<file path="config.mk">
export PLATFORM = asap7
export DESIGN_NAME = bsg_cordic_hyperbolic_vectoring_iter
export DESIGN_NICKNAME = d
export VERILOG_FILES = /design/src/rtl/bsg_cordic_hyperbolic_vectoring_iter_pkg.sv /design/src/rtl/bsg_cordic_atanh_rom.sv /design/src/rtl/bsg_cordic_hyperbolic_vectoring_iter.sv
export SDC_FILE = /design/constraint.sdc
export NUM_CORES = 1
export LEC_CHECK = 0
export BUFFER_PORTS_ARGS = -buffer_cell BUFx4_ASAP7_75t_R
export CORE_ASPECT_RATIO = 2
export CORE_MARGIN = 1
export CORE_UTILIZATION = 40
export CORNER = BC
export DETAILED_ROUTE_END_ITERATION = 6
export SETUP_SLACK_MARGIN = 15.0
export SLEW_MARGIN = 20
export SYNTH_ARGS = -nofsm -noshare
export SYNTH_HDL_FRONTEND = slang
export SYNTH_SLANG_ARGS = --single-unit
</file>
<file path="constraint.sdc">
# times in ps, capacitances in fF
create_clock -name clk_i -period 490 [get_ports clk_i]
set_input_delay 98 -clock clk_i [delete_from_list [all_inputs] [get_ports clk_i]]
set_output_delay 98 -clock clk_i [all_outputs]
set_load 2 [all_outputs]
</file>
<file path="src/rtl/bsg_cordic_hyperbolic_vectoring_iter_pkg.sv">
// Shared types and constants for the iterative
// hyperbolic-vectoring CORDIC.
package bsg_cordic_hyperbolic_vectoring_iter_pkg;

  typedef enum logic [1:0] {
    IDLE = 2'd0,
    BUSY = 2'd1,
    DONE = 2'd2
  } cordic_state_e;

  // Shift indices executed twice so the hyperbolic
  // iteration converges.
  localparam int rep_idx_a_c = 4;
  localparam int rep_idx_b_c = 13;
  localparam int rep_idx_c_c = 40;

  // Hyperbolic gain An of the full rotation sequence.
  localparam real cordic_an_c = 0.82816;

  // round(atanh(2^-idx) * 2^frac), from the odd power
  // series with wide guard bits so ties round right.
  function automatic longint unsigned atanh_q(
    input int idx,
    input int frac
  );
    logic [191:0] acc;
    logic [191:0] term;
    int g;
    int f;
    g   = 2 * frac + 16;
    f   = frac + g;
    acc = '0;
    for (int k = 0; k < 128; k++) begin
      if (idx * (2 * k + 1) <= f) begin
        term = (192'd1 << (f - idx * (2 * k + 1)))
             / 192'(2 * k + 1);
        acc  = acc + term;
      end
    end
    acc = (acc + (192'd1 << (g - 1))) >> g;
    return acc[63:0];
  endfunction

endpackage

</file>
<file path="src/rtl/bsg_cordic_atanh_rom.sv">
// Combinational atanh(2^-i) table in the z fixed-point
// format; entries are elaboration-time constants.
module bsg_cordic_atanh_rom
  import bsg_cordic_hyperbolic_vectoring_iter_pkg::*;
#(
  parameter int ang_width_p = 16,
  parameter int frac_p      = 12,
  parameter int iter_p      = 16,
  parameter int idx_width_p = $clog2(iter_p + 2)
) (
  input  logic [idx_width_p-1:0] idx_i,
  output logic [ang_width_p-1:0] atanh_o
);

  logic [ang_width_p-1:0] lut [0:iter_p];

  assign lut[0] = '0;

  for (genvar g = 1; g <= iter_p; g++) begin : g_lut
    localparam logic [ang_width_p-1:0] val_lp =
      ang_width_p'(atanh_q(g, frac_p));
    assign lut[g] = val_lp;
  end

  // Index lookup; out-of-range indices read zero.
  always_comb begin
    atanh_o = '0;
    if (int'(idx_i) <= iter_p) begin
      atanh_o = lut[idx_i];
    end
  end

endmodule

</file>
<file path="src/rtl/bsg_cordic_hyperbolic_vectoring_iter.sv">
// Iterative hyperbolic-vectoring CORDIC: one micro-
// rotation per cycle, valid/ready in, valid/yumi out.
module bsg_cordic_hyperbolic_vectoring_iter
  import bsg_cordic_hyperbolic_vectoring_iter_pkg::*;
#(
  parameter int ans_width_p = 16,
  parameter int ang_width_p = 16,
  parameter int frac_p      = 12,
  parameter int iter_p      = 16
) (
  input  logic                          clk_i,
  input  logic                          reset_n_i,
  input  logic                          v_i,
  output logic                          ready_o,
  input  logic signed [ans_width_p-1:0] x_i,
  input  logic signed [ans_width_p-1:0] y_i,
  input  logic signed [ang_width_p-1:0] z_i,
  output logic                          v_o,
  input  logic                          yumi_i,
  output logic signed [ans_width_p-1:0] x_o,
  output logic signed [ans_width_p-1:0] y_o,
  output logic signed [ang_width_p-1:0] z_o
);

  localparam int idx_width_lp = $clog2(iter_p + 2);

  cordic_state_e state_r, state_n;

  logic [idx_width_lp-1:0] idx_r;
  logic                    rep_done_r;

  logic signed [ans_width_p-1:0] x_r, y_r;
  logic signed [ans_width_p-1:0] x_n, y_n;
  logic signed [ans_width_p-1:0] x_sh, y_sh;
  logic signed [ang_width_p-1:0] z_r, z_n;
  logic        [ang_width_p-1:0] atanh_w;

  logic load;
  logic step;
  logic is_rep;
  logic at_last;
  logic d_pos;

  bsg_cordic_atanh_rom #(
    .ang_width_p (ang_width_p),
    .frac_p      (frac_p),
    .iter_p      (iter_p),
    .idx_width_p (idx_width_lp)
  ) rom (
    .idx_i   (idx_r),
    .atanh_o (atanh_w)
  );

  // Flag shift indices that run twice.
  always_comb begin
    is_rep = 1'b0;
    unique case (1'b1)
      (int'(idx_r) == rep_idx_a_c): is_rep = 1'b1;
      (int'(idx_r) == rep_idx_b_c): is_rep = 1'b1;
      (int'(idx_r) == rep_idx_c_c): is_rep = 1'b1;
      default:                      is_rep = 1'b0;
    endcase
  end

  assign at_last = (int'(idx_r) == iter_p)
                 && (!is_rep || rep_done_r);

  // Next state and datapath enables.
  always_comb begin
    state_n = state_r;
    load    = 1'b0;
    step    = 1'b0;
    unique case (state_r)
      IDLE: begin
        if (v_i) begin
          load    = 1'b1;
          state_n = BUSY;
        end
      end
      BUSY: begin
        step = 1'b1;
        if (at_last) begin
          state_n = DONE;
        end
      end
      DONE: begin
        if (yumi_i) begin
          state_n = IDLE;
        end
      end
      default: state_n = IDLE;
    endcase
  end

  // State register.
  always_ff @(posedge clk_i or negedge reset_n_i) begin
    if (!reset_n_i) begin
      state_r <= IDLE;
    end else begin
      state_r <= state_n;
    end
  end

  // One micro-rotation: d=+1 when y is negative.
  always_comb begin
    d_pos = y_r[ans_width_p-1];
    x_sh  = x_r >>> idx_r;
    y_sh  = y_r >>> idx_r;
    if (d_pos) begin
      x_n = x_r + y_sh;
      y_n = y_r + x_sh;
      z_n = z_r - atanh_w;
    end else begin
      x_n = x_r - y_sh;
      y_n = y_r - x_sh;
      z_n = z_r + atanh_w;
    end
  end

  // Operand capture, rotation and shift sequencing.
  always_ff @(posedge clk_i or negedge reset_n_i) begin
    if (!reset_n_i) begin
      x_r        <= '0;
      y_r        <= '0;
      z_r        <= '0;
      idx_r      <= '0;
      rep_done_r <= 1'b0;
    end else if (load) begin
      x_r        <= x_i;
      y_r        <= y_i;
      z_r        <= z_i;
      idx_r      <= idx_width_lp'(1);
      rep_done_r <= 1'b0;
    end else if (step) begin
      x_r <= x_n;
      y_r <= y_n;
      z_r <= z_n;
      if (is_rep && !rep_done_r) begin
        rep_done_r <= 1'b1;
      end else begin
        rep_done_r <= 1'b0;
        idx_r      <= idx_r + idx_width_lp'(1);
      end
    end
  end

  assign ready_o = (state_r == IDLE);
  assign v_o     = (state_r == DONE);
  assign x_o     = x_r;
  assign y_o     = y_r;
  assign z_o     = z_r;

endmodule

</file>
; ---- Word-level counts from Yosys, hierarchy flattened
; Memories as Yosys holds them, arrays and structs flattened.
; Index checks and enable logic that the tools add are counted.
[totals]
ff_bits = 56
mem_bits_ro = 512
in_bits = 52
mem_count = 1
[memory_table]
columns = name, words, word_bits, read_ports, rd_ports_with_merged_regs, wr, line_no
row1 = (no name shown), 32, 16, 1, 0, 0, bsg_cordic_atanh_rom.sv:29  ; atanh_o = lut[idx_i];
[op_classes]
addsub = 7
n_lt_le_gt_ge = 2
n_eq_ne = 9
n_shift = 2
mux = 26
bitwise = 1
n_reduce_logical = 10
[op_table]
columns = op, n
row1 = two-way mux 16 bit, 12
row2 = adder 16 bit, 3
row3 = subtractor 16 bit, 3
row4 = >>> shifter 16 x 5 -> 16 bit, 2
row5 = two-way mux 5 bit, 3
row6 = equality test 5 bit (second input constant), 2
row7 = two-way mux 1 bit, 7
row8 = greater-or-equal comparator 6 bit (second input constant), 1
row9 = two-way mux 2 bit, 3
row10 = inequality test 2 bit (second input constant), 3
row11 = inverter 5 -> 6 bit, 1
row12 = one-hot mux 2 bit (3 select lines), 1
row13 = adder 5 x 1 -> 5 bit (second input constant), 1
row14 = equality test 5 x 4 -> 1 bit (second input constant), 1
row15 = <= comparator 5 bit (second input constant), 1
row16 = AND reduction 3 bit, 1
row17 = equality test 2 x 1 -> 1 bit (second input constant), 1
row18 = equality test 2 bit (second input constant), 1
row19 = logical AND 1 bit, 2
row20 = logical NOT 1 bit, 2
row21 = logical NOT 2 bit, 1
row22 = inequality test 2 x 1 -> 1 bit (second input constant), 1
row23 = AND reduction 2 bit, 1
row24 = nonzero test 2 bit, 1
row25 = other kinds (2), 2

; ---- Depth between registers and ports, before layout
; Gate-level depths: netlist of the first run.
[depth]
depth_word = 9
depth_mapped = 25
depth_no_buf = 22

; ---- Modules after synthesis
; A second synthesis of the first run with hierarchy kept.
[hier_totals]
hier_cells = 1151
area_unflattened_um2 = 136.410
[modules_own_cells]
columns = module, n_inst, cells_per_inst, area_per_inst_um2, seq_area_each_um2
row1 = bsg_cordic_hyperbolic_vectoring_iter, 1, 1114, 133.232, 21.228
row2 = bsg_cordic_atanh_rom, 1, 37, 3.178, 0.000

; ---- Least setup slack after synthesis of the first run
; No wires, ideal clock.
[synth_timing]
path_type = register to register
startpoint = register y_r[15] (netlist: y_o[15])
endpoint = register x_r[15] (netlist: x_o[15])
setup_ps = 5.9
t_arrival_ps = 540.2
required_time_ps = 484.1
slack_ps = -56.2
stages_incl_launch_ff = 23
n_path_buf = 6
synth_period_minus_slack_ps = 546.2
path_cell_list = DFFASRHQNx1 > BUFx2 > BUFx2 > BUFx2 > BUFx2 > BUFx2 > BUFx2 > OA211x2 > AO221x1 > FAx1 > INVx1 > FAx1 > NAND2x1 > AO21x1 > AO211x2 > AND4x1 > AO221x1 > AO33x2 > AOI21x1 > OA211x2 > NOR2x1 > AO221x1 > OA211x2
[synth_via]
elab_chain_len = 5
[synth_lines]
columns = item, line_no
row1 = from (decl), bsg_cordic_hyperbolic_vectoring_iter.sv:32  ; logic signed [ans_width_p-1:0] x_r, y_r;
row2 = from (signal assigned), bsg_cordic_hyperbolic_vectoring_iter.sv:130  ; y_r <= y_i;
row3 = from (signal assigned), bsg_cordic_hyperbolic_vectoring_iter.sv:136  ; y_r <= y_n;
row4 = >>> shifter 16 x 5 -> 16 bit, bsg_cordic_hyperbolic_vectoring_iter.sv:108  ; y_sh = y_r >>> idx_r;
row5 = subtractor 16 bit or adder 16 bit (tied branches), "bsg_cordic_hyperbolic_vectoring_iter.sv:114, bsg_cordic_hyperbolic_vectoring_iter.sv:110"
row6 = two-way mux 16 bit (*), bsg_cordic_hyperbolic_vectoring_iter.sv:109  ; if (d_pos) begin
row7 = two-way mux 16 bit (*), bsg_cordic_hyperbolic_vectoring_iter.sv:134  ; end else if (step) begin
row8 = two-way mux 16 bit (*), bsg_cordic_hyperbolic_vectoring_iter.sv:128  ; end else if (load) begin
row9 = to (signal assigned), bsg_cordic_hyperbolic_vectoring_iter.sv:129  ; x_r <= x_i;
row10 = to (signal assigned), bsg_cordic_hyperbolic_vectoring_iter.sv:135  ; x_r <= x_n;
row11 = to (decl), bsg_cordic_hyperbolic_vectoring_iter.sv:32
; Mark *: on every way between the ends. The rest lies on a longest branch, timed or not. The select of a mux whose other input is x is not followed.
; A chain may end at the register's enable or synchronous reset.

; ---- Final worst setup path of the first run
[layout_timing]
startpoint = register idx_r[0]
endpoint = register x_r[15] (netlist: x_o[15])
[layout_via]
elab_chain_len = 5
[layout_lines]
columns = item, line_no
row1 = from (decl), bsg_cordic_hyperbolic_vectoring_iter.sv:29  ; logic [idx_width_lp-1:0] idx_r;
row2 = from (signal assigned), bsg_cordic_hyperbolic_vectoring_iter.sv:132  ; idx_r <= idx_width_lp'(1);
row3 = from (signal assigned), bsg_cordic_hyperbolic_vectoring_iter.sv:142  ; idx_r <= idx_r + idx_width_lp'(1);
row4 = >>> shifter 16 x 5 -> 16 bit (*), bsg_cordic_hyperbolic_vectoring_iter.sv:108
row5 = subtractor 16 bit or adder 16 bit (tied branches), "bsg_cordic_hyperbolic_vectoring_iter.sv:114, bsg_cordic_hyperbolic_vectoring_iter.sv:110"
row6 = two-way mux 16 bit (*), bsg_cordic_hyperbolic_vectoring_iter.sv:109
row7 = two-way mux 16 bit (*), bsg_cordic_hyperbolic_vectoring_iter.sv:134
row8 = two-way mux 16 bit (*), bsg_cordic_hyperbolic_vectoring_iter.sv:128
; Marks and branches as above.

==> flow_metrics.py, run 1 <==
metrics = {
    "detailed_routing": {
        "drt-initial-drc-count": 204,
        "ant_nets": 0,
        "viasPerCell": 7.60,
        "route.detailed.drc": 0,
        "first_pass_iters": 4,
        "avgRoutedWirePerCell_um": 2.62,
        "vias": 11500,
        "drt-total-wl_um": 3950,
    },
    "critical_path": {
        "cp_cell_sequence": "BUFx6f -> OA211x2 -> OR3x1 -> OA211x2 -> OA211x2 -> AO221x1 -> FAx1 -> INVx1 -> FAx1 -> NAND2x1 -> AO21x1 -> AO211x2 -> AND4x1 -> AO221x1 -> AO33x2 -> AOI21x1 -> OA211x2 -> NOR2x1 -> AO221x1 -> OA211x2",
        "cp-start-kind": "register",
        "critPathSlowestCell": "DFFASRHQNx1",
        "arrival_ps": 540,
        "reg2reg_from": "idx_r[0]",
        "required_ps": 528,
        "worstPathMaxFanout": 17,
        "crit_buf_inv": 2,
        "crit_family": "compound AO/OA/AOI/OAI gates",
        "end_kind": "register",
        "startpoint": "idx_r[0]",
        "critPathMostFrequentCell": "OA211x2",
        "max_stage_delay_ps": 53,
        "crit_type": "reg2reg",
    },
    "synth": {
        "ys_warn_count": 1,
        "synth_area_sq_um": 134,
        "async_reset_ff_frac": 1.00,
        "syn_avg_cell_area_sq_um": 0.118,
        "ys_seq_elements": 56,
        "synth_cells": 1137,
        "seq_area_frac_synth": 0.158,
        "synth_top_flop_cell": "DFFASRHQNx1",
        "synth_cell_types": 51,
    },
    "cells_and_area": {
        "fillCellCount": 1914,
        "final_common_cell": "BUFx4",
        "multi_input_comb_area_sq_um": 102,
        "syn_to_final_growth_pct": 16.4,
        "fin_nets": 1377,
        "diodes": 0,
        "drive_gt1_frac": 0.486,
        "final_cell_mix": "101 x BUFx4, 100 x BUFx3, 97 x AO21x1",
        "regArea_sq_um": 21.2,
        "finalNonFillerCells": 1509,
    },
    "clock_tree": {
        "clkTransAtPathRegs_ps": 21,
        "cts-root-buf": "BUFx8",
        "cts-hold-fix-buffers": 0,
        "clk_latency_ps": 43,
        "cts_buffers": 5,
        "htree_levels": 2,
        "cts_tree": "built",
        "clock-sinks": 56,
        "clock_path_buffers": 2,
    },
    "run": {
        "drv_cap": 0,
    },
    "floorplanning": {
        "rows": 95,
        "die_height_um": 27.9,
        "initial_utilization": 0.406,
        "die_w_um": 15.0,
        "core_area_sq_um": 331,
        "ios": 102,
        "die_area_sq_um": 418,
    },
    "timing": {
        "fin_ws_ps": -13.0,
        "min_period_ps": 503,
        "slew_violations": 0,
        "max_slew_margin": 0.544,
        "rsz0062_at_grt": "true",
        "fin_skew_ps": 4.59,
        "fmaxAchievable_ghz": 1.99,
        "fin_setup_tns_ps": -36.1,
        "setup-violations-final": 4,
        "hold_violations": 0,
        "fin_crit_sh": 1.03,
        "worstMarginPinSlew_ps": 146,
    },
    "global_route": {
        "overflow": 0,
        "grt_use_total": 0.113,
        "first_global_vias": 10800,
        "grt_first_pass_wirelength_um": 5880,
        "grt_max_degree": 57,
    },
    "placed_design": {
        "portBuffers": 101,
        "dp_cells": 1499,
        "gp_congestion": 0.608,
        "dpl.hpwl_um": 3120,
    },
    "hold_path": {
        "worstHoldStart": "rep_done_r",
        "hp-class": "reg2reg",
    },
    "outcome": {
        "violations": "negative setup slack",
        "status": "finished, violations left",
    },
}
[layout make-up]
class,instances,area share
Sequential cell,56,0.136
Tie cell,56,0.0157
Timing Repair Buffer,210,0.130
Clock inverter,3,0.00345
Multi-Input combinational cell,914,0.653
Clock buffer,5,0.00559
Tap cell,190,0.0354
Inverter,75,0.0216
[sequential cells by signal, indices dropped and copies added, names as in the netlist]
signal	flops
x_o	16
y_o	16
z_o	16
idx_r	5
state_r	2
rep_done_r	1
[timing repair]
item | in CTS | in global routing
setup buffers | 2 | 0
resized for setup | 3 | 1
setup endpoints to repair | 16 | 20
pin swaps | 1 | 0
[routing by layer]
| layer | wire length (um) | vias to the layer above | global-route usage |
|---|---|---|---|
| M7 | 19 | - | 0.00458 |
| M6 | 0 | 2 | 0 |
| M5 | 204 | 2 | 0.0432 |
| M4 | 224 | 116 | 0.0153 |
| M3 | 2270 | 557 | 0.278 |
| M2 | 1230 | 6430 | 0.201 |
| M1 | - | 4365 | - |
[per-stage QoR]
| stage | utilization | setup WS (ps) | area, sq um | hold WS [ps] |
|---|---|---|---|---|
| after floorplan | - | -22.4 | 137 | 36.2 |
| after global placement | 0.468 | -0.998 | 155 | 37.8 |
| after detailed placement | 0.468 | -3.95 | 155 | 38.5 |
| after CTS | 0.473 | -7.28 | 156 | 38.8 |
| after global routing | 0.473 | -21.8 | 156 | 39.9 |
| final | 0.473 | -13.0 | 156 | 39.2 |
[worst paths after layout]
kind | to | slack (ps) | cells after the start
hold / removal | rep_done_r | 39 | 1
hold reg to reg | rep_done_r | 39 | 1
setup reg to reg | x_o[15] | -13 | 20
min in group asynchronous | state_r[1] | 68 | 1
setup / recovery | x_o[15] | -13 | 20
max in group asynchronous | x_o[4] | 377 | 1
[worst reg2reg max path: stages, from the launching register on]
cell,delay (ps)
DFFASRHQNx1,53
BUFx6f,23
OA211x2,35
OR3x1,23
OA211x2,32
OA211x2,24
AO221x1,27
FAx1,25
INVx1,15
FAx1,29
NAND2x1,10
AO21x1,19
AO211x2,17
AND4x1,14
AO221x1,22
AO33x2,29
AOI21x1,16
OA211x2,29
NOR2x1,12
AO221x1,22
OA211x2,25
[cell families (layout without fill, tap and decap cells)]
family / after synthesis / after routing / share of synthesized area
and+or+nand+nor: 421 / 421 / 0.291
AOI/OAI and AO/OA: 388 / 388 / 0.345
buffers and inverters: 166 / 293 / 0.0823
xor gates and xnor gates: 81 / 81 / 0.0968
DFF: 56 / 56 / 0.158
adders and majority gates: 24 / 24 / 0.0272
other: 1 / 56 / 0.000325
[cells in the mapped netlist, drive strengths merged (36+ instances only)]
| cell | count | area, sq um |
|---|---|---|
| NAND2 | 86 | 7.64 |
| XNOR2 | 71 | 11.4 |
| BUF | 91 | 7.73 |
| OA211 | 77 | 8.98 |
| DFFASRHQN | 56 | 21.2 |
| AND3 | 36 | 3.15 |
| OR3 | 64 | 5.63 |
| OR2 | 39 | 3.41 |
| AND2 | 87 | 7.61 |
| INV | 75 | 3.34 |
| AO21 | 98 | 8.59 |
| NOR2 | 48 | 4.26 |
| OA21 | 70 | 7.14 |
Power of run 1 is left out: the tool's default activity adds up to more than one toggle a clock period on the data nets, which glitch-free logic cannot reach.
==> inputs of run 2 (changes only) <==
--- a/config.mk
+++ b/config.mk
@@ -5,8 +5,9 @@
 export SDC_FILE = /design/constraint.sdc
 export NUM_CORES = 1
 export LEC_CHECK = 0
+export ABC_CLOCK_PERIOD_IN_PS = 490
 export BUFFER_PORTS_ARGS = -buffer_cell BUFx4_ASAP7_75t_R
-export CORE_ASPECT_RATIO = 2
+export CORE_ASPECT_RATIO = 1.2
 export CORE_MARGIN = 1
 export CORE_UTILIZATION = 40
 export CORNER = BC
==> run 2 against run 1 <==
Cell area is 1.7% lower. The flow still finishes with violations (negative setup slack). Routed wire length is 4.3% lower. Clock skew is 0.31 ps higher. Via count is 0.32% higher. Worst setup slack better by 11 ps. Die area is 1.0% lower.
==> flow_metrics.py, run 2 (same netlist as run 1, synthesis figures left out) <==
metrics = {
    "timing": {
        "fmaxAchievable_ghz": 2.03,
        "hold_violations": 0,
        "setup-violations-final": 3,
        "min_period_ps": 492,
        "fin_skew_ps": 4.91,
        "fin_ws_ps": -1.83,
        "slew_violations": 0,
        "max_slew_margin": 0.535,
        "worstMarginPinSlew_ps": 149,
        "rsz0062_at_grt": "true",
        "fin_crit_sh": 1.00,
    },
    "detailed_routing": {
        "ant_nets": 0,
        "vias": 11500,
        "viasPerCell": 7.90,
        "drt-initial-drc-count": 288,
        "avgRoutedWirePerCell_um": 2.60,
        "drt-total-wl_um": 3780,
        "route.m4.wl_um": 292,
        "wl_m3_um": 1990,
        "m2_length_um": 1420,
        "route.detailed.drc": 0,
        "first_pass_iters": 5,
    },
    "outcome": {
        "violations": "negative setup slack",
        "status": "finished, violations left",
    },
    "global_route": {
        "first_global_vias": 10300,
        "grt_max_degree": 57,
        "grt_first_pass_wirelength_um": 5680,
        "overflow": 0,
        "grt_use_total": 0.110,
    },
    "clock_tree": {
        "cts_buffers": 5,
        "htree_levels": 2,
        "clkTransAtPathRegs_ps": 26,
        "cts-root-buf": "BUFx4",
        "clk_latency_ps": 50,
        "clock-sinks": 56,
        "clock_path_buffers": 2,
        "cts_tree": "built",
    },
    "hold_path": {
        "worstHoldStart": "rep_done_r",
        "hp-class": "reg2reg",
    },
    "placed_design": {
        "dpl.hpwl_um": 2910,
        "portBuffers": 101,
        "dp_cells": 1441,
        "gp_congestion": 0.601,
    },
    "critical_path": {
        "arrival_ps": 528,
        "required_ps": 526,
        "startpoint": "idx_r[1]",
        "cp-start-kind": "register",
        "worstPathMaxFanout": 17,
        "reg2reg_from": "idx_r[1]",
        "crit_type": "reg2reg",
        "end_kind": "register",
    },
    "cells_and_area": {
        "final_cell_mix": "106 x BUFx4, 97 x AO21x1, 87 x AND2x2",
        "fillCellCount": 1814,
        "syn_to_final_growth_pct": 14.4,
        "drive_gt1_frac": 0.481,
        "finalNonFillerCells": 1456,
        "final_common_cell": "BUFx4",
        "fin_nets": 1366,
        "diodes": 0,
    },
    "floorplanning": {
        "die_area_sq_um": 414,
        "initial_utilization": 0.403,
        "die_height_um": 22.1,
        "ios": 102,
        "die_w_um": 18.7,
        "rows": 74,
        "core_area_sq_um": 333,
    },
    "run": {
        "drv_cap": 0,
    },
}
## run 2: what timing repair did
action / in CTS / in global routing
hold buffers: 0 / 0
endpoints found under the setup margin: 14 / 17
gates resized for setup: 2 / 0
pin swaps: 4 / 3
setup buffers: 3 / 4
## run 2: layer usage
layer,vias to the layer above,global-route usage,part of all wire
M6,0,0,0
M1,4344,-,-
M2,6417,0.249,0.38
M7,-,0,0
M3,682,0.244,0.53
M5,0,0.0185,0.020
M4,66,0.0162,0.077
## run 2: path summary, 6_finish.rpt
| path | endpoint | slack (ps) | cells past startpoint |
|---|---|---|---|
| setup / recovery | z_o[14] | -2 | 21 |
| hold / removal | rep_done_r | 40 | 1 |
| setup reg to reg | z_o[14] | -2 | 21 |
| hold reg to reg | rep_done_r | 40 | 1 |
| max in group asynchronous | y_o[9] | 394 | 1 |
| min in group asynchronous | z_o[13] | 64 | 1 |
## run 2: cell type report
class	instances	area (sq um)	area share
Multi-Input combinational cell	914	102	0.664
Timing Repair Buffer	199	19.6	0.127
Clock inverter	1	0.102	0.000663
Clock buffer	7	0.656	0.00426
Tie cell	56	2.45	0.0159
Inverter	75	3.37	0.0219
Tap cell	148	4.32	0.0280
Sequential cell	56	21.2	0.138
## run 2: critical path, stage by stage, from the launching register on
cell,delay [ps]
DFFASRHQNx1,45
BUFx6f,21
BUFx6f,19
BUFx6f,19
OA21x2,19
AO21x1,16
AO21x1,14
OA211x2,25
INVx1,10
FAx1,17
INVx1,16
AO221x1,29
AOI221x1,17
OR4x1,33
OA21x2,17
OR4x1,28
AO221x1,22
OA211x2,30
OR4x1,27
AO21x1,16
XNOR2x2,20
AO21x1,13
## run 2: stage by stage
step | setup WS [ps] | area, sq um | hold WS [ps] | utilization | TNS, ps
after global placement | 3.58 | 152 | 38.2 | 0.457 | 0
final | -1.83 | 154 | 39.9 | 0.462 | -2.47
after floorplan | -22.4 | 137 | 36.2 | - | -74.6
after global routing | -15.4 | 154 | 41.1 | 0.462 | -89.0
after CTS | -2.08 | 154 | 39.7 | 0.460 | -2.89
after detailed placement | 1.64 | 152 | 39.0 | 0.457 | 0
Power of run 2 is left out for the same reason.
